This design was run with a modified .lib file in place of the original IHP SG13G2 PDK's. Gate delays, capacitances and power were changed (see the excerpt below), so these are not the results of the original IHP SG13G2. The PDK's .lef, .gds and wire RC files are unchanged.

===== src/rtl/fetch_pkg.sv =====
// rtl/fetch_pkg.sv - shared widths, FSM state encodings and queue entry type for the fetch front end.
package fetch_pkg;

  localparam int INSTR_W = 32;
  localparam int PC_W    = 64;
  localparam logic [PC_W-1:0] PC_STEP = 64'd4;

  typedef logic [1:0] state_t;
  localparam state_t ST_FETCH   = 2'd0;
  localparam state_t ST_WAIT    = 2'd1;
  localparam state_t ST_DISCARD = 2'd2;

  typedef struct packed {
    logic [PC_W-1:0]    pc;
    logic [INSTR_W-1:0] instr;
  } entry_t;

endpackage


===== src/rtl/fetch_queue.sv =====
// rtl/fetch_queue.sv - synchronous prefetch FIFO of {pc, instr}; flush beats push and pop.
module fetch_queue
  import fetch_pkg::*;
#(
  parameter int DEPTH = 4,
  localparam int AW = $clog2(DEPTH),
  localparam int CW = AW + 1
) (
  input  logic          clock,
  input  logic          reset,
  input  logic          push,
  input  entry_t        push_data,
  input  logic          pop,
  input  logic          flush,
  output entry_t        head,
  output logic [CW-1:0] count,
  output logic          empty,
  output logic          full
);

  entry_t        mem [DEPTH];
  logic [AW-1:0] rd_ptr;
  logic [AW-1:0] wr_ptr;
  logic          do_push;
  logic          do_pop;

  assign do_push = push && !full;
  assign do_pop  = pop && !empty;

  always_ff @(posedge clock) begin
    if (reset || flush) begin
      rd_ptr <= '0;
      wr_ptr <= '0;
      count  <= '0;
    end else begin
      if (do_push) wr_ptr <= wr_ptr + 1'b1;
      if (do_pop)  rd_ptr <= rd_ptr + 1'b1;
      count <= count + CW'(do_push) - CW'(do_pop);
    end
  end

  // Storage needs no reset; pointers and count define what is valid.
  always_ff @(posedge clock) begin
    if (do_push && !flush && !reset) mem[wr_ptr] <= push_data;
  end

  assign head  = mem[rd_ptr];
  assign empty = (count == '0);
  assign full  = (count == CW'(DEPTH));

endmodule


===== src/rtl/fetch_unit.sv =====
// rtl/fetch_unit.sv - PC owner, single-outstanding imem handshake, prefetch queue and redirect handling.
module fetch_unit
  import fetch_pkg::*;
#(
  parameter int              DEPTH    = 4,
  parameter logic [PC_W-1:0] PC_RESET = 64'h0
) (
  input  logic               clock,
  input  logic               reset,
  output logic               imem_req,
  output logic [PC_W-1:0]    imem_addr,
  input  logic               imem_ack,
  input  logic [INSTR_W-1:0] imem_rdata,
  input  logic               redirect_en,
  input  logic [PC_W-1:0]    redirect_pc,
  input  logic               stall,
  output logic               out_valid,
  output logic [INSTR_W-1:0] out_instr,
  output logic [PC_W-1:0]    out_pc
);

  localparam int CW = $clog2(DEPTH) + 1;

  state_t          state;
  logic [PC_W-1:0] fetch_pc;
  logic [PC_W-1:0] pc_next;
  logic            ack;
  logic            push;
  logic            pop;
  logic [CW-1:0]   count;
  logic [CW-1:0]   count_after;
  logic            empty;
  logic            full;
  entry_t          push_data;
  entry_t          head;

  assign ack         = imem_req && imem_ack;
  assign pop         = out_valid && !stall;
  assign push        = (state == ST_WAIT) && ack && !redirect_en;
  assign pc_next     = fetch_pc + PC_STEP;
  assign count_after = count + CW'(push) - CW'(pop);
  assign push_data   = '{pc: fetch_pc, instr: imem_rdata};

  fetch_queue #(.DEPTH(DEPTH)) u_queue (
    .clock     (clock),
    .reset     (reset),
    .push      (push),
    .push_data (push_data),
    .pop       (pop),
    .flush     (redirect_en),
    .head      (head),
    .count     (count),
    .empty     (empty),
    .full      (full)
  );

  always_ff @(posedge clock) begin
    if (reset) begin
      state     <= ST_FETCH;
      fetch_pc  <= PC_RESET;
      imem_req  <= 1'b0;
      imem_addr <= PC_RESET;
    end else begin
      case (state)
        ST_FETCH: begin
          if (redirect_en) begin
            fetch_pc <= redirect_pc;
          end else if (!full) begin
            imem_req  <= 1'b1;
            imem_addr <= fetch_pc;
            state     <= ST_WAIT;
          end
        end
        ST_WAIT: begin
          if (redirect_en) begin
            // The handshake cannot be cancelled, so a pending wrong-path reply is drained in DISCARD.
            fetch_pc <= redirect_pc;
            if (ack) begin
              imem_req <= 1'b0;
              state    <= ST_FETCH;
            end else begin
              state <= ST_DISCARD;
            end
          end else if (ack) begin
            fetch_pc <= pc_next;
            if (count_after < CW'(DEPTH)) begin
              imem_addr <= pc_next;
            end else begin
              imem_req <= 1'b0;
              state    <= ST_FETCH;
            end
          end
        end
        ST_DISCARD: begin
          if (redirect_en) fetch_pc <= redirect_pc;
          if (ack) begin
            imem_req <= 1'b0;
            state    <= ST_FETCH;
          end
        end
        default: begin
          imem_req <= 1'b0;
          state    <= ST_FETCH;
        end
      endcase
    end
  end

  assign out_valid = !empty;
  assign out_instr = head.instr;
  assign out_pc    = head.pc;

endmodule


===== config.mk =====
export PLATFORM = ihp-sg13g2
export DESIGN_NAME = fetch_unit
export DESIGN_NICKNAME = d
export VERILOG_FILES = /design/src/rtl/fetch_pkg.sv /design/src/rtl/fetch_queue.sv /design/src/rtl/fetch_unit.sv
export SDC_FILE = /design/constraint.sdc
export NUM_CORES = 1
export LEC_CHECK = 0
export ABC_CLOCK_PERIOD_IN_PS = 1510
export BUFFER_PORTS_ARGS = -buffer_cell sg13g2_buf_2
export CAP_MARGIN = 20
export CORE_ASPECT_RATIO = 1.4
export CORE_MARGIN = 24
export CORE_UTILIZATION = 38
export DETAILED_ROUTE_END_ITERATION = 7
export GPL_ROUTABILITY_DRIVEN = 0
export LIB_FILES = /design/modified/sg13g2_stdcell_typ_1p20V_25C.lib
export SYNTH_ARGS = -nofsm -noshare
export SYNTH_HDL_FRONTEND = slang
export SYNTH_HIERARCHICAL = 1
export SYNTH_SLANG_ARGS = --single-unit

===== constraint.sdc =====
create_clock -name clock -period 1.51 [get_ports clock]
set_input_delay 0.151 -clock clock [delete_from_list [all_inputs] [get_ports clock]]
set_output_delay 0.151 -clock clock [all_outputs]
set_load 0.02 [all_outputs]

===== ihp-sg13g2_excerpts/config.mk =====
# Excerpt of ihp-sg13g2/config.mk
# The design's config.mk overrides what is set with ?=.
export DONT_USE_CELLS += \
sg13g2_lgcp_1 \
sg13g2_sighold \
sg13g2_slgcp_1 \
sg13g2_dfrbp_2
export IO_PLACER_V ?= Metal2
export IO_PLACER_H ?= Metal3
export CORE_MARGIN ?= 17.5
export PLACE_DENSITY ?= 0.65
export MIN_ROUTING_LAYER    ?= Metal2
export MAX_ROUTING_LAYER    ?= Metal5

===== ihp-sg13g2_excerpts/tech.lef =====
# Excerpt of ihp-sg13g2/lef/sg13g2_tech.lef
LAYER Metal1
  TYPE ROUTING ;
  DIRECTION HORIZONTAL ;
  PITCH 0.42 ;
  WIDTH 0.16 ;
END Metal1
LAYER Metal2
  TYPE ROUTING ;
  DIRECTION VERTICAL ;
  PITCH 0.48 ;
  WIDTH 0.20 ;
END Metal2
LAYER Metal3
  TYPE ROUTING ;
  DIRECTION HORIZONTAL ;
  PITCH 0.42 ;
  WIDTH 0.20 ;
END Metal3
LAYER Metal4
  TYPE ROUTING ;
  DIRECTION VERTICAL ;
  PITCH 0.48 ;
  WIDTH 0.20 ;
END Metal4
LAYER Metal5
  TYPE ROUTING ;
  DIRECTION HORIZONTAL ;
  PITCH 0.42 ;
  WIDTH 0.20 ;
END Metal5
# Excerpt of ihp-sg13g2/lef/sg13g2_stdcell.lef
SITE CoreSite
  CLASS CORE ;
  SIZE 0.48 BY 3.78 ;
END CoreSite

===== ihp-sg13g2_excerpts/setRC.tcl =====
# Excerpt of ihp-sg13g2/setRC.tcl
# Resistance in kohm and capacitance in pF, per um of wire. Final timing uses extracted values instead.
set_layer_rc -layer Metal2 -resistance 2.53519E-03 -capacitance 1.69121E-04
set_layer_rc -layer Metal3 -resistance 1.54329E-03 -capacitance 1.82832E-04
set_layer_rc -layer Metal4 -resistance 6.31424E-04 -capacitance 1.66454E-04
set_layer_rc -layer Metal5 -resistance 6.84051E-04 -capacitance 8.57431E-05
set_wire_rc -signal -resistance 2.07259E-03 -capacitance 1.73072E-04
set_wire_rc -clock -resistance 2.48603E-03 -capacitance 1.44812E-04

===== ihp-sg13g2_excerpts/modified/cells.lib =====
/* modified .lib: these are not the original PDK's values */
/* Excerpt of the modified library that the flow read. Cells: for some kinds of gate, the type with
   the most total area after synthesis of the first run. Some cells of the worst setup path after
   layout of the first run are included. Delay tables are given for some arcs of that path, cut to
   the rows and columns near its slews and loads. Where several tables fit an arc's edges, the
   slowest sets its delay; tables that set no delay on this path are left out. The other tables are
   samples, cut to their first index points. Everything else is left out. */
/* /design/modified/sg13g2_stdcell_typ_1p20V_25C.lib (modified) */
library (sg13g2_stdcell_typ_1p20V_25C) {
  delay_model : table_lookup;
  capacitive_load_unit (1,pf);
  leakage_power_unit : "1pW";
  time_unit : "1ns";
  voltage_unit : "1V";
  nom_voltage : 1.2;
  power_lut_template (POWER_7x7ds1) {
    variable_1 : input_transition_time;
    variable_2 : total_output_net_capacitance;
  }
  lu_table_template (TIMING_DELAY_7x7ds1) {
    variable_1 : input_net_transition;
    variable_2 : total_output_net_capacitance;
  }
  power_lut_template (passive_POWER_7x1ds1) {
    variable_1 : input_transition_time;
  }
  cell (sg13g2_a21oi_1) {
    area : 9.072;
    cell_leakage_power : 57.2385;
    pin (Y) {
      direction : "output";
      function : "!((A1*A2)+B1)";
      max_capacitance : 0.3;
    }
    pin (A1) {
      direction : "input";
      capacitance : 0.00217002;
    }
    pin (A2) {
      direction : "input";
      capacitance : 0.00219563;
    }
    pin (B1) {
      direction : "input";
      capacitance : 0.00207237;
    }
  }
  cell (sg13g2_a221oi_1) {
    area : 14.5152;
    pin (Y) {
      direction : "output";
      function : "!((A1*A2)+(B1*B2)+C1)";
      max_capacitance : 0.3;
      timing () {
        related_pin : "A2";
        timing_sense : negative_unate;
        timing_type : combinational;
        when : "(A1 * B1 * !B2 * !C1)";
        cell_rise (TIMING_DELAY_7x7ds1) {
          index_1 ("0.0186, 0.0966, 0.174");
          index_2 ("0.001, 0.0234");
          values ( \
            "0.0616829, 0.165505", \
            "0.0774218, 0.181898", \
            "0.088114, 0.194075" \
          );
        }
      }
    }
    pin (A1) {
      direction : "input";
      capacitance : 0.00213592;
    }
    pin (A2) {
      direction : "input";
      capacitance : 0.00216178;
    }
    pin (B1) {
      direction : "input";
      capacitance : 0.00210566;
    }
    pin (B2) {
      direction : "input";
      capacitance : 0.00217482;
    }
    pin (C1) {
      direction : "input";
      capacitance : 0.00205625;
    }
  }
  cell (sg13g2_and3_1) {
    area : 12.7008;
    cell_leakage_power : 123.196;
    pin (X) {
      direction : "output";
      function : "(A*B*C)";
      max_capacitance : 0.3;
      timing () {
        related_pin : "A";
        timing_sense : positive_unate;
        timing_type : combinational;
        cell_rise (TIMING_DELAY_7x7ds1) {
          index_1 ("0.0186, 0.0966, 0.174");
          index_2 ("0.001, 0.0234");
          values ( \
            "0.0521422, 0.0959946", \
            "0.070586, 0.114734", \
            "0.0840124, 0.129051" \
          );
        }
      }
    }
    pin (A) {
      direction : "input";
      capacitance : 0.00197786;
    }
    pin (B) {
      direction : "input";
      capacitance : 0.00196124;
    }
    pin (C) {
      direction : "input";
      capacitance : 0.00196753;
    }
  }
  cell (sg13g2_buf_1) {
    area : 7.2576;
    cell_leakage_power : 70.6029;
    pin (X) {
      direction : "output";
      function : "A";
      max_capacitance : 0.3;
      timing () {
        related_pin : "A";
        timing_sense : positive_unate;
        timing_type : combinational;
        cell_rise (TIMING_DELAY_7x7ds1) {
          index_1 ("0.0186, 0.0966, 0.174, 0.3294");
          index_2 ("0.001, 0.0234, 0.039");
          values ( \
            "0.0308146, 0.0714953, 0.0985124", \
            "0.0514441, 0.0925214, 0.119582", \
            "0.0643486, 0.105883, 0.132893", \
            "0.082403, 0.125676, 0.152635" \
          );
        }
      }
    }
    pin (A) {
      direction : "input";
      capacitance : 0.00196915;
    }
  }
  cell (sg13g2_dfrbpq_1) {
    area : 48.9888;
    cell_leakage_power : 342.046;
    pin (Q) {
      direction : "output";
      function : "IQ";
      max_capacitance : 0.3;
      timing () {
        related_pin : "CLK";
        timing_sense : non_unate;
        timing_type : rising_edge;
        cell_rise (TIMING_DELAY_7x7ds1) {
          index_1 ("0.0186, 0.0966");
          index_2 ("0.0234, 0.039");
          values ( \
            "0.124071, 0.148328", \
            "0.145433, 0.169755" \
          );
        }
      }
    }
    pin (CLK) {
      direction : "input";
      capacitance : 0.00296356;
      internal_power () {
        rise_power (passive_POWER_7x1ds1) {
          index_1 ("0.0186, 0.0966");
          values ( \
            "0.00927931, 0.00895482" \
          );
        }
      }
    }
    pin (D) {
      direction : "input";
      capacitance : 0.00151899;
    }
    pin (RESET_B) {
      direction : "input";
      capacitance : 0.00544273;
    }
    ff (IQ,IQN) {
      clear : "RESET_B'";
      clocked_on : "CLK";
      next_state : "D";
    }
  }
  cell (sg13g2_inv_1) {
    area : 5.4432;
    cell_leakage_power : 47.8824;
    pin (Y) {
      direction : "output";
      function : "!(A)";
      max_capacitance : 0.3;
      timing () {
        related_pin : "A";
        timing_sense : negative_unate;
        timing_type : combinational;
        cell_rise (TIMING_DELAY_7x7ds1) {
          index_1 ("0.0186, 0.0966, 0.174");
          index_2 ("0.001, 0.0234, 0.039");
          values ( \
            "0.0146009, 0.0602768, 0.0909773", \
            "0.0282817, 0.0904391, 0.122363", \
            "0.0351161, 0.114331, 0.149978" \
          );
        }
      }
    }
    pin (A) {
      direction : "input";
      capacitance : 0.0028101;
    }
  }
  cell (sg13g2_mux2_1) {
    area : 18.144;
    cell_leakage_power : 155.194;
    pin (X) {
      direction : "output";
      function : "(!S*A0)+(S*A1)";
      max_capacitance : 0.3;
      timing () {
        related_pin : "A0";
        timing_sense : positive_unate;
        timing_type : combinational;
        cell_rise (TIMING_DELAY_7x7ds1) {
          index_1 ("0.0186, 0.0966");
          index_2 ("0.001, 0.0234");
          values ( \
            "0.0606548, 0.114873", \
            "0.08792, 0.142394" \
          );
        }
      }
      internal_power () {
        related_pin : "S";
        rise_power (POWER_7x7ds1) {
          index_1 ("0.0186, 0.0966, 0.174");
          index_2 ("0.001, 0.0234");
          values ( \
            "0.00807833, 0.00841706", \
            "0.00799703, 0.00831859", \
            "0.00796926, 0.00822781" \
          );
        }
      }
    }
    pin (A0) {
      direction : "input";
      capacitance : 0.00211322;
    }
    pin (A1) {
      direction : "input";
      capacitance : 0.0021923;
    }
    pin (S) {
      direction : "input";
      capacitance : 0.00383824;
    }
  }
  cell (sg13g2_nand2_1) {
    area : 7.2576;
    cell_leakage_power : 34.9356;
    pin (Y) {
      direction : "output";
      function : "!(A*B)";
      max_capacitance : 0.3;
    }
    pin (A) {
      direction : "input";
      capacitance : 0.00207787;
    }
    pin (B) {
      direction : "input";
      capacitance : 0.00214425;
    }
  }
  cell (sg13g2_nand3_1) {
    area : 9.072;
    pin (Y) {
      direction : "output";
      function : "!(A*B*C)";
      max_capacitance : 0.3;
      timing () {
        related_pin : "C";
        timing_sense : negative_unate;
        timing_type : combinational;
        cell_fall (TIMING_DELAY_7x7ds1) {
          index_1 ("0.0186, 0.0966");
          index_2 ("0.001, 0.0234, 0.039");
          values ( \
            "0.0371482, 0.125133, 0.185538", \
            "0.0538804, 0.145446, 0.206174" \
          );
        }
      }
    }
    pin (A) {
      direction : "input";
      capacitance : 0.00207343;
    }
    pin (B) {
      direction : "input";
      capacitance : 0.00216683;
    }
    pin (C) {
      direction : "input";
      capacitance : 0.002145;
    }
  }
  cell (sg13g2_nor2_1) {
    area : 7.2576;
    cell_leakage_power : 67.9973;
    pin (Y) {
      direction : "output";
      function : "!(A+B)";
      max_capacitance : 0.3;
    }
    pin (A) {
      direction : "input";
      capacitance : 0.00307109;
    }
    pin (B) {
      direction : "input";
      capacitance : 0.00294825;
    }
  }
  cell (sg13g2_nor4_1) {
    area : 10.8864;
    pin (Y) {
      direction : "output";
      function : "!(A+B+C+D)";
      max_capacitance : 0.3;
      timing () {
        related_pin : "B";
        timing_sense : negative_unate;
        timing_type : combinational;
        cell_fall (TIMING_DELAY_7x7ds1) {
          index_1 ("0.0186, 0.0966, 0.174");
          index_2 ("0.001, 0.0234");
          values ( \
            "0.0199401, 0.0549934", \
            "0.0414894, 0.0863089", \
            "0.0543827, 0.110698" \
          );
        }
      }
      timing () {
        related_pin : "C";
        timing_sense : negative_unate;
        timing_type : combinational;
        cell_rise (TIMING_DELAY_7x7ds1) {
          index_1 ("0.0186, 0.0966, 0.174");
          index_2 ("0.001, 0.0234");
          values ( \
            "0.0644367, 0.240602", \
            "0.0802336, 0.257655", \
            "0.091441, 0.273813" \
          );
        }
      }
    }
    pin (A) {
      direction : "input";
      capacitance : 0.00301662;
    }
    pin (B) {
      direction : "input";
      capacitance : 0.00303303;
    }
    pin (C) {
      direction : "input";
      capacitance : 0.00300205;
    }
    pin (D) {
      direction : "input";
      capacitance : 0.00286092;
    }
  }
  cell (sg13g2_o21ai_1) {
    area : 9.072;
    cell_leakage_power : 63.32;
    pin (Y) {
      direction : "output";
      function : "!((A1+A2)*B1)";
      max_capacitance : 0.3;
      timing () {
        related_pin : "A1";
        timing_sense : negative_unate;
        timing_type : combinational;
        cell_rise (TIMING_DELAY_7x7ds1) {
          index_1 ("0.0186, 0.0966");
          index_2 ("0.001, 0.0234");
          values ( \
            "0.0367628, 0.122995", \
            "0.0524416, 0.140818" \
          );
        }
      }
      internal_power () {
        related_pin : "B1";
        rise_power (POWER_7x7ds1) {
          index_1 ("0.0186, 0.0966, 0.174");
          index_2 ("0.001, 0.0234, 0.039");
          values ( \
            "0.00189875, 0.00247455, 0.002466", \
            "0.0017268, 0.00220992, 0.00225361", \
            "0.00189305, 0.00204774, 0.00220062" \
          );
        }
      }
    }
    pin (A1) {
      direction : "input";
      capacitance : 0.00249495;
    }
    pin (A2) {
      direction : "input";
      capacitance : 0.00247204;
    }
    pin (B1) {
      direction : "input";
      capacitance : 0.00237513;
    }
  }
  cell (sg13g2_or4_1) {
    area : 14.5152;
    cell_leakage_power : 105.493;
    pin (X) {
      direction : "output";
      function : "(A+B+C+D)";
      max_capacitance : 0.3;
      timing () {
        related_pin : "B";
        timing_sense : positive_unate;
        timing_type : combinational;
        cell_fall (TIMING_DELAY_7x7ds1) {
          index_1 ("0.0186, 0.0966, 0.174, 0.3294");
          index_2 ("0.001, 0.0234, 0.039");
          values ( \
            "0.170445, 0.252163, 0.290925", \
            "0.19538, 0.277245, 0.316177", \
            "0.213998, 0.296436, 0.335589", \
            "0.242884, 0.32809, 0.367853" \
          );
        }
      }
    }
    pin (A) {
      direction : "input";
      capacitance : 0.00279488;
    }
    pin (B) {
      direction : "input";
      capacitance : 0.00269692;
    }
    pin (C) {
      direction : "input";
      capacitance : 0.00266154;
    }
    pin (D) {
      direction : "input";
      capacitance : 0.00257287;
    }
  }
  cell (sg13g2_tiehi) {
    area : 7.2576;
    cell_leakage_power : 29.033;
    pin (L_HI) {
      direction : "output";
      function : "1";
    }
  }
  cell (sg13g2_xnor2_1) {
    area : 14.5152;
    cell_leakage_power : 155.814;
    pin (Y) {
      direction : "output";
      function : "!(A^B)";
      max_capacitance : 0.3;
      timing () {
        related_pin : "A";
        timing_sense : non_unate;
        timing_type : combinational;
        cell_rise (TIMING_DELAY_7x7ds1) {
          index_1 ("0.0186, 0.0966");
          index_2 ("0.001, 0.0234, 0.039");
          values ( \
            "0.027742, 0.0950716, 0.140937", \
            "0.0417883, 0.111477, 0.157528" \
          );
        }
      }
    }
    pin (A) {
      direction : "input";
      capacitance : 0.00567801;
    }
    pin (B) {
      direction : "input";
      capacitance : 0.00513919;
    }
  }
}

The following results are with the modified .lib, not the original.
Use of the excerpt's cells after synthesis of the first run
Cells by type
  dfrbpq_1: number 524, area of all instances 25670.1 um^2
  mux2_1: number 389, area of all instances 7058.0 um^2
  o21ai_1: number 111, area of all instances 1007.0 um^2
  buf_1: number 135, area of all instances 979.8 um^2
  a21oi_1: number 93, area of all instances 843.7 um^2
  nor2_1: number 103, area of all instances 747.5 um^2
  nand2_1: number 86, area of all instances 624.2 um^2
  xnor2_1: number 39, area of all instances 566.1 um^2
  nand3_1: number 47, area of all instances 426.4 um^2
  nor4_1: number 32, area of all instances 348.4 um^2
  a221oi_1: number 22, area of all instances 319.3 um^2
  and3_1: number 19, area of all instances 241.3 um^2
  inv_1: number 32, area of all instances 174.2 um^2
  or4_1: number 11, area of all instances 159.7 um^2
  tiehi: number 2, area of all instances 14.5 um^2
  other types (20): number 424, area of all instances 7606.8 um^2
  all cells: number 2069, area of all instances 46787.0 um^2

Slew, load and delay along the final worst setup path of the first run
Loads are pin plus wire capacitance. Wire resistance can move a delay away from a plain table lookup.
Launch
  kind: register to register
  clock arrival at the launching flip-flop: 0.1800 ns
Arc by arc
  dfrbpq_1: pins CLK->Q, edges rise->rise, input wire delay 0.0000 ns, input transition 0.0142 ns, fanout 6, output load 0.0340 pF, arc delay 0.1390 ns
  nand4_1: pins C->Y, edges rise->fall, input wire delay 0.0001 ns, input transition 0.0801 ns, fanout 4, output load 0.0208 pF, arc delay 0.1686 ns
  or4_1: pins B->X, edges fall->fall, input wire delay 0.0001 ns, input transition 0.1646 ns, fanout 2, output load 0.0130 pF, arc delay 0.2558 ns
  buf_1: pins A->X, edges fall->fall, input wire delay 0.0003 ns, input transition 0.0697 ns, fanout 7, output load 0.0339 pF, arc delay 0.0952 ns
  nor4_1: pins C->Y, edges fall->rise, input wire delay 0.0003 ns, input transition 0.0685 ns, fanout 3, output load 0.0096 pF, arc delay 0.1424 ns
  buf_1: pins A->X, edges rise->rise, input wire delay 0.0000 ns, input transition 0.1497 ns, fanout 7, output load 0.0315 pF, arc delay 0.1153 ns
  buf_1: pins A->X, edges rise->rise, input wire delay 0.0007 ns, input transition 0.0834 ns, fanout 4, output load 0.0135 pF, arc delay 0.0708 ns
  nand3_1: pins C->Y, edges rise->fall, input wire delay 0.0001 ns, input transition 0.0398 ns, fanout 1, output load 0.0041 pF, arc delay 0.0541 ns
  a221oi_1: pins A2->Y, edges fall->rise, input wire delay 0.0000 ns, input transition 0.0443 ns, fanout 1, output load 0.0042 pF, arc delay 0.0817 ns
  nor4_1: pins B->Y, edges rise->fall, input wire delay 0.0000 ns, input transition 0.0633 ns, fanout 1, output load 0.0023 pF, arc delay 0.0347 ns
End of the path
  arrival: 1.3392 ns
  required time: 1.6262 ns
  slack: 0.2870 ns

The following results are with the modified .lib, not the original.
==> out/summary.txt, run 1 <==
Leakage power figure: 2300 nW
CTS Root Cell: buf_16
CP bufs+invs: 3
Antenna fix cells: 0
Ys Warns: 4
# Post-CTS Setup Buffers: 0
Post-synth top area share: 54.9%
Main combinational cell family by area after synthesis: multiplexers
CTS buffer count: 83
Final Skew: 6.86 ps
Pre-CTS setup slack: 250 ps
# DRC: 0
Outcome: finished, violations left
Required time worst endpoint: 1630 ps
Sequential fraction of the synthesis area: 54.9%
Post-Route WL: 107000 um
Gr ovfl total: 0
Fin crit period: 1220 ps
Sw Ratio: 18.6%
Failing checks: max-fanout violations
Die X: 345 um
Die Y: 463 um
Global-route wire length before repair: 156000 um
CTS tree: built
Pin count of the biggest net entering global routing: 17
Hold-fix buffers, CTS: 0
Total Power: 0.0299 W
Vias: 18375
Share of cells above drive strength 1: 13.0%
Antenna-violating nets left: 0
Cells after Synth: 2069
# port buffers: 262
Slowest cell on crit path: or4_1
Tightest Pin Transition: 396 ps
Num ports: 263
Final HPWL DP: 85500 um
Most used DFF post-synth: dfrbpq_1
Finished Layout Cells: 3007
Cell Pwr Density: 523 mW/mm^2
WS Path Type: reg2reg
Antenna violations before repair: 0
DR WL/cell: 35.6 um
Vias in the first global route: 19462
Post-CTS sizing: 0
CTS clock-pin slew for the worst setup and hold paths: 20 ps
Vias/cell: 6.11
Largest driver fanout on the critical path: 7
Final Max Slew Viols: 0
VDD IR max: 0.0118 V
Sink Count: 524
Compound-Gate Fraction of Synth Area: 5.87%
Taps Inserted: 0
#FFs+latches synth: 524
Rel. slew slack: 84.2%
Area contributors post-synth: dfrbpq_1, mux2_1, mux4_1
XOR/XNOR Fraction of Synth Area: 1.71%
Syn Area/Cell: 22.6 um^2
Delay-heaviest family, CP: simple AND/OR/NAND/NOR gates
Core footprint: 0.122 mm^2
Sequential cell fraction of total power: 55.1%
RSZ-0062 raised after global routing: false
Crit. End Element: flop
P&R area growth vs syn: 22.2%
Netlist cell types: 35
Worst path most repeated cell: buf_1
Tcrit/Tclk final: 81.0%
Max frequency: 818 MHz
Drt pass-1 iters: 4
Clock share of power: 39.4%
Total Routing Usage GR: 8.60%
Max-fanout violation count: 1
CTS HTree Levels: 4
Post-synthesis simple-gate area fraction: 9.55%
Maxcap violations: 0
Final Hold Viols: 0
Synth cell count leaders: dfrbpq_1, mux2_1, buf_1, o21ai_1, nor2_1
Setup_tns: 0 ps
Post-layout nets: 3095
Starting density of the core: 38.3%
Startpoint Class: flop
Critical path cell sequence: nand4_1, or4_1, buf_1, nor4_1, buf_1, buf_1, nand3_1, a221oi_1, nor4_1
Sw Pwr: 0.00557 W
Dpl cells: 2909
WP data arrival: 1340 ps
Most numerous cell in the Yosys netlist: dfrbpq_1
Starting DRT DRC Count: 1001
Mapped cell area: 0.0468 mm^2
Clock Latency Late Sink: 190 ps
Site Rows: 109
Mux contribution to synthesized area: 22.9%
Hold WC Path Type: in2reg
Die Footprint: 0.160 mm^2
Max stage delay on crit path: 260 ps
Area leader, netlist: dfrbpq_1
Gate power share: 5.5%
Clock buffer depth: 3
Setup slack after layout: 287 ps
Internal: 0.0244 W
Final setup viols: 0
==> placed cells by master, fill, tap and decap left out <==
cell type / count
dfrbpq_1: 524
tiehi: 524
mux2_1: 389
buf_2: 286
buf_1: 246
o21ai_1: 111
nor2_1: 103
buf_16: 97
mux4_1: 96
a21oi_1: 93
nand2_1: 86
nor3_1: 71
nand3_1: 47
xnor2_1: 39
inv_1: 32
nor4_1: 32
nand4_1: 25
a22oi_1: 25
a21o_1: 24
and2_1: 23
a221oi_1: 22
and3_1: 19
xor2_1: 16
and4_1: 15
nand2b_1: 15
or2_1: 11
or4_1: 11
nand3b_1: 7
or3_1: 6
nor4_2: 5
nor2b_1: 3
nor2b_2: 2
inv_4: 1
nor3_2: 1
==> worst register-to-register path, stage delays in order, from the launching register on <==
cell and delay, ps:
dfrbpq_1 140, nand4_1 170, or4_1 260, buf_1 100
nor4_1 140, buf_1 120, buf_1 70, nand3_1 50
a221oi_1 80, nor4_1 30
==> final timing paths <==
path | start | cells after the start | end | slack [ps]
max | fetch_pc[34]$_SDFFE_PP0P_ | 9 | fetch_pc[51]$_SDFFE_PP0P_ | 290
min | redirect_pc[0] | 3 | fetch_pc[0]$_SDFFE_PP0P_ | 60
max reg2reg | fetch_pc[34]$_SDFFE_PP0P_ | 9 | fetch_pc[51]$_SDFFE_PP0P_ | 290
min reg2reg | imem_addr[0]$_SDFFE_PP0P_ | 2 | imem_addr[0]$_SDFFE_PP0P_ | 160
==> layout make-up <==
type                    count  area [um^2]
clock buffers              97         4400
clock inverters             1         10.9
fillers                  6832        64900
inverters                  32          174
multi-input cells        1297        18700
flip-flops and latches    524        25700
tie cells                 524         3800
repair buffers            532         4380
==> flip-flops by register name, indices dropped and copies added (netlist names), named ones only <==
signal and flops:
state 2, u_queue/rd_ptr 2, fetch_pc 64, imem_addr 64, u_queue/wr_ptr 2, imem_req 1
u_queue/mem 384, u_queue/count 3
==> power groups by stage <==
stage / Combinational, W / Sequential, W / Clock [W]
CTS: 0.00165 / 0.0165 / 0.0119
floorplan: 0.000892 / 0.0166 / 0
global placement: 0.00162 / 0.0165 / 0
global route: 0.00184 / 0.0165 / 0.0124
detailed placement: 0.00164 / 0.0165 / 0
finish: 0.00166 / 0.0165 / 0.0118
==> cells by family (layout without fill, tap and decap cells) <==
kind of cell              count (synthesis)  count (layout)
buffers and inverters                   246             662
xor gates and xnor gates                 55              55
and+or+nand+nor                         482             482
AOI/OAI and AO/OA                       275             275
muxes                                   485             485
other                                     2             524
DFF                                     524             524
==> stage by stage <==
stage          utilization [%]  hold slack [ps]  cell area (um^2)
5_1_grt                   46.9             17.6             57200
3_5_place_dp              43.2              159             52800
3_3_place_gp              43.2              154             52800
6_report                  46.9             64.2             57200
2_1_floorplan                -              159             50600
4_1_cts                   46.9             19.3             57200
==> routing by layer <==
layer,up-vias,track usage [%],wire [um]
Metal5,-,0.0151,64
Metal4,8,0.357,3580
Metal3,491,14.5,50400
Metal2,8505,20.0,53100
Metal1,9371,-,-
Power figures use the tool's default switching activity.
==> inputs of run 2 (changes only) <==
- ABC_CLOCK_PERIOD_IN_PS: 1510 -> 1170
- clock period: 1.51 -> 1.17 ns (I/O delays scaled with it)
The following results are with the modified .lib, not the original.
==> run 2 against run 1 <==
Compared with the run above:
- the flow still finishes with violations (max-fanout violations)
- sequential power grew 28%
- combinational power grew 34%
- global-route usage grew 0.18 points
- hold slack lost 12 ps
- setup slack lost 210 ps
- critical path type unchanged
- highest routed layer unchanged
==> out/summary.txt, run 2 (same netlist as run 1, synthesis figures left out) <==
Outcome: finished, violations left
Failing checks: max-fanout violations
WL Metal2: 54800 um
Final Max Slew Viols: 0
Cell Pwr Density: 667 mW/mm^2
Biggest register: u_queue/mem
Site Rows: 109
Post-layout nets: 3173
Drt pass-1 iters: 5
Final Skew: 14.8 ps
Worst R2R End: imem_addr[62]$_SDFFE_PP0P_
Pin count of the biggest net entering global routing: 17
WS Path Type: reg2reg
VDD IR max: 0.0168 V
Fin crit period: 1090 ps
Die X: 345 um
WP data arrival: 1210 ps
DR WL/cell: 35.3 um
Tightest Pin Transition: 256 ps
Routed length on Metal3: 51300 um
# port buffers: 262
Clock buffer depth: 3
Total Power: 0.0387 W
Post-Route WL: 109000 um
Hold WC Path Type: in2reg
Multi-input gate area: 0.0187 mm^2
Core footprint: 0.122 mm^2
CTS clock-pin slew for the worst setup and hold paths: 20 ps
Sink Count: 524
Final setup viols: 0
P&R area growth vs syn: 24.1%
Rel. slew slack: 89.8%
Maxcap violations: 0
Leakage power figure: 2280 nW
Share of cells above drive strength 1: 13.7%
CTS HTree Levels: 4
CP Capture Point: imem_addr[62]$_SDFFE_PP0P_
Placed cell areas: 0.0531 mm^2
Vias/cell: 6.03
Finished layout cell area: 0.0581 mm^2
Reg2reg path depth: 8
Die Footprint: 0.160 mm^2
Max FFs per register: 384
Final Hold Viols: 0
RSZ-0062 raised after global routing: false
Final HPWL DP: 86200 um
Antenna violations before repair: 0
Pre-CTS setup slack: -41.2 ps
Max frequency: 917 MHz
Setup slack after layout: 79.1 ps
# DRC: 0
Vias: 18607
Global-route wire length before repair: 158000 um
CTS Root Cell: buf_16
Finished Layout Cells: 3085
Starting DRT DRC Count: 980
Crit. End Element: flop
Num ports: 263
CTS tree: built
Worst hold slack: 51.8 ps
Most frequent cells in the layout: tiehi, dfrbpq_1, mux2_1, buf_2, buf_1
Worst setup path start: fetch_pc[7]$_SDFFE_PP0P_
CTS buffer count: 83
Max-fanout violation count: 1
Dpl cells: 2950
Commonest non-fill, non-tap cell in the layout: tiehi
Reg2Reg Setup Slack: 80 ps
Taps Inserted: 0
Vias in the first global route: 19787
Total Routing Usage GR: 8.78%
FILL cells: 6836
Die Y: 463 um
Clock Latency Late Sink: 190 ps
Starting density of the core: 38.3%
Startpoint Class: flop
Antenna fix cells: 0
Largest driver fanout on the critical path: 8
Metal4 routed WL: 2850 um
RR Startpoint: fetch_pc[7]$_SDFFE_PP0P_
Largest regs: u_queue/mem (384), fetch_pc (64), imem_addr (64)
Gr ovfl total: 0
Tcrit/Tclk final: 93.2%
FF+latch area: 0.0257 mm^2
Required time worst endpoint: 1290 ps
Antenna-violating nets left: 0
-- run 2: what timing repair did --
item | 4_1_cts | 5_1_grt
gates resized for setup | 1 | 3
setup endpoints to repair | 1 | 99
setup buffers | 0 | 5
endpoints found under the hold margin | 4 | 69
hold buffers | 4 | 28
pin swaps | 0 | 3
-- run 2: routing by layer --
layer	global-route usage, %	up-vias	part of all wire [%]
Metal1	-	9536	-
Metal2	20.4	8632	50
Metal3	15.0	435	47
Metal4	0.207	4	2.6
Metal5	0	-	0.032
-- run 2: final cells by class --
| cell class | count | area share (%) |
|---|---|---|
| tie | 524 | 6.55 |
| timing repair buffer | 610 | 9.10 |
| sequential | 524 | 44.2 |
| clock inverter | 1 | 0.0187 |
| clock buffer | 97 | 7.58 |
| multi-input combinational | 1297 | 32.3 |
| inverter | 32 | 0.300 |
-- run 2: worst min path at each step --
| stage | slack (ps) | from | end | cells after the start |
|---|---|---|---|---|
| 3_5_place_dp | 160 | imem_addr[0]$_SDFFE_PP0P_ | imem_addr[0]$_SDFFE_PP0P_ | 2 |
| 2_1_floorplan | 160 | fetch_pc[1]$_SDFFE_PP0P_ | fetch_pc[1]$_SDFFE_PP0P_ | 2 |
| 5_1_grt | 0.08 | redirect_pc[34] | fetch_pc[34]$_SDFFE_PP0P_ | 4 |
| 4_1_cts | 0.8 | imem_rdata[7] | u_queue/mem[3][7]$_DFFE_PP_ | 2 |
| 6_report | 50 | redirect_pc[2] | fetch_pc[2]$_SDFFE_PP0P_ | 3 |
| 3_3_place_gp | 160 | imem_addr[0]$_SDFFE_PP0P_ | imem_addr[0]$_SDFFE_PP0P_ | 2 |
-- run 2: critical path, stage by stage (launching register included) --
cell	delay, ps
dfrbpq_1	130
and4_1	130
nand4_1	110
buf_1	120
or4_1	240
buf_1	80
nor4_1	120
xnor2_1	60
o21ai_1	30
-- run 2: power by group --
group	switching [W]	internal (W)
registers	0.000233	0.0210
logic	0.00142	0.000804
clock network	0.00561	0.00967
total	0.00726	0.0315
-- run 2: per-stage QoR --
step	TNS (ps)	utilization [%]
after floorplan	0	-
after global placement	-82.7	43.5
after detailed placement	-325	43.5
after CTS	0	47.2
after global routing	0	47.6
final	0	47.6
==> inputs of run 3 (changes only) <==
- REMOVE_ABC_BUFFERS: default -> 1
The following results are with the modified .lib, not the original.
==> run 3 against run 2 <==
Compared with the run above:
- the run still ends with max-fanout violations unresolved
- non-clock buffer count down 16
- global-route usage down 0.15 points
- critical path type is now in2reg
- clock skew down 4.1 ps
- combinational power down 2%
- clock-buffer cell count unchanged
==> out/summary.txt, run 3 (same netlist as run 1, synthesis figures left out) <==
Worst hold stages: 3
Reg2reg path depth: 10
Antenna fix cells: 0
Die X: 345 um
Antenna violations before repair: 0
Failing checks: max-fanout violations
CTS tree: built
Largest regs: u_queue/mem (384), fetch_pc (64), imem_addr (64)
Required time worst endpoint: 1280 ps
WP data arrival: 1200 ps
VDD IR max: 0.00882 V
Finished layout cell area: 0.0579 mm^2
Clock Latency Late Sink: 190 ps
Vias/cell: 5.98
Final Skew: 10.7 ps
RSZ-0062 raised after global routing: false
Global-route wire length before repair: 157000 um
Vias: 18340
Sink Count: 524
Cell Pwr Density: 669 mW/mm^2
Total Routing Usage GR: 8.63%
Core footprint: 0.122 mm^2
Die Footprint: 0.160 mm^2
Site Rows: 109
# port buffers: 262
Num ports: 263
Tcrit/Tclk final: 93.3%
Rel. slew slack: 89.2%
Most frequent cells in the layout: tiehi, dfrbpq_1, mux2_1, buf_2, buf_1
Hold Path Origin: redirect_pc[50]
Dpl cells: 2943
Crit. End Element: flop
Vias in the first global route: 19789
CTS HTree Levels: 4
Die Y: 463 um
Post-Route WL: 107000 um
Max-fanout violation count: 1
Largest driver fanout on the critical path: 8
Final Max Slew Viols: 0
Max FFs per register: 384
Leakage power figure: 2300 nW
Final Hold Viols: 0
Gr ovfl total: 0
Share of cells above drive strength 1: 14.2%
Post-layout nets: 3157
Hold EP: fetch_pc[50]$_SDFFE_PP0P_
WS Path Type: in2reg
Clock buffer depth: 3
Startpoint Class: input port
CTS buffer count: 83
Commonest non-fill, non-tap cell in the layout: tiehi
Final HPWL DP: 83700 um
Placed cell areas: 0.0531 mm^2
RR Startpoint: u_queue/count[1]$_SDFF_PP0_
Core Util, Final: 47.5%
Pin count of the biggest net entering global routing: 17
CTS clock-pin slew for the worst setup and hold paths: 10 ps
Biggest register: u_queue/mem
Outcome: finished, violations left
Starting DRT DRC Count: 1030
Hold WC Path Type: in2reg
Fin crit period: 1090 ps
Taps Inserted: 0
Finished Layout Cells: 3069
Total Power: 0.0388 W
P&R area growth vs syn: 23.8%
Reg2Reg Setup Slack: 120 ps
Drt pass-1 iters: 5
Final setup viols: 0
Antenna-violating nets left: 0
DR WL/cell: 35.0 um
CTS Root Cell: buf_16
Maxcap violations: 0
Worst R2R End: imem_addr[60]$_SDFFE_PP0P_
Max frequency: 916 MHz
Starting density of the core: 38.3%
# DRC: 0
Tightest Pin Transition: 271 ps
[run 3: worst max path at each step]
stage / depth (start not counted) / endpoint / from / slack, ps
floorplan: 6 / u_queue/mem[2][0]$_DFFE_PP_ / imem_req$_SDFFE_PP0P_ / -1150
global placement: 7 / imem_addr[57]$_SDFFE_PP0P_ / fetch_pc[34]$_SDFFE_PP0P_ / 60
detailed placement: 7 / u_queue/mem[2][0]$_DFFE_PP_ / redirect_en / 40
CTS: 7 / imem_addr[57]$_SDFFE_PP0P_ / fetch_pc[38]$_SDFFE_PP0P_ / 50
global route: 8 / fetch_pc[63]$_SDFFE_PP0P_ / fetch_pc[11]$_SDFFE_PP0P_ / 3
finish: 11 / u_queue/mem[0][86]$_DFFE_PP_ / imem_ack / 80
[run 3: where the power goes]
| group | switching [W] | total [W] | internal, W |
|---|---|---|---|
| clock | 0.00567 | 0.0153 | 0.00967 |
| combinational | 0.00137 | 0.00217 | 0.000796 |
| sequential | 0.000242 | 0.0213 | 0.0210 |
| total | 0.00729 | 0.0388 | 0.0315 |
[run 3: what timing repair did]
item	4_1_cts	5_1_grt
gates resized for setup	3	3
hold endpoints to repair	10	33
endpoints found under the setup margin	16	30
setup buffers	0	2
hold buffers	10	16
pin swaps	0	1
[run 3: metal layers]
| layer | wire, um | up-vias | track usage, % |
|---|---|---|---|
| Metal5 | 14 | - | 0 |
| Metal4 | 2140 | 6 | 0.105 |
| Metal3 | 50300 | 358 | 14.6 |
| Metal2 | 54900 | 8496 | 20.3 |
| Metal1 | - | 9480 | - |
[run 3: cell type report]
cell class	instances	area (um^2)
multi-input combinational	1297	18700
timing repair buffer	594	5140
inverter	32	174
clock inverter	1	10.9
sequential	524	25700
clock buffer	97	4400
fill	6752	64100
tie	524	3800
[run 3: worst max-delay path, stage by stage]
cell and delay (ps):
dlygate4sd3_1 220, buf_2 50, and3_1 80, nand2_1 60, inv_1 50, inv_1 40
a21oi_1 70, nand3b_1 100, buf_1 140, buf_1 140, mux2_1 130
[run 3: metrics by stage]
step	setup TNS, ps	hold slack, ps	setup slack (ps)
detailed placement	0	154	42.2
global route	0	2.12	2.60
floorplan	-422500	145	-1150
global placement	0	151	61.2
CTS	0	0.593	51.6
finish	0	52.2	78.3
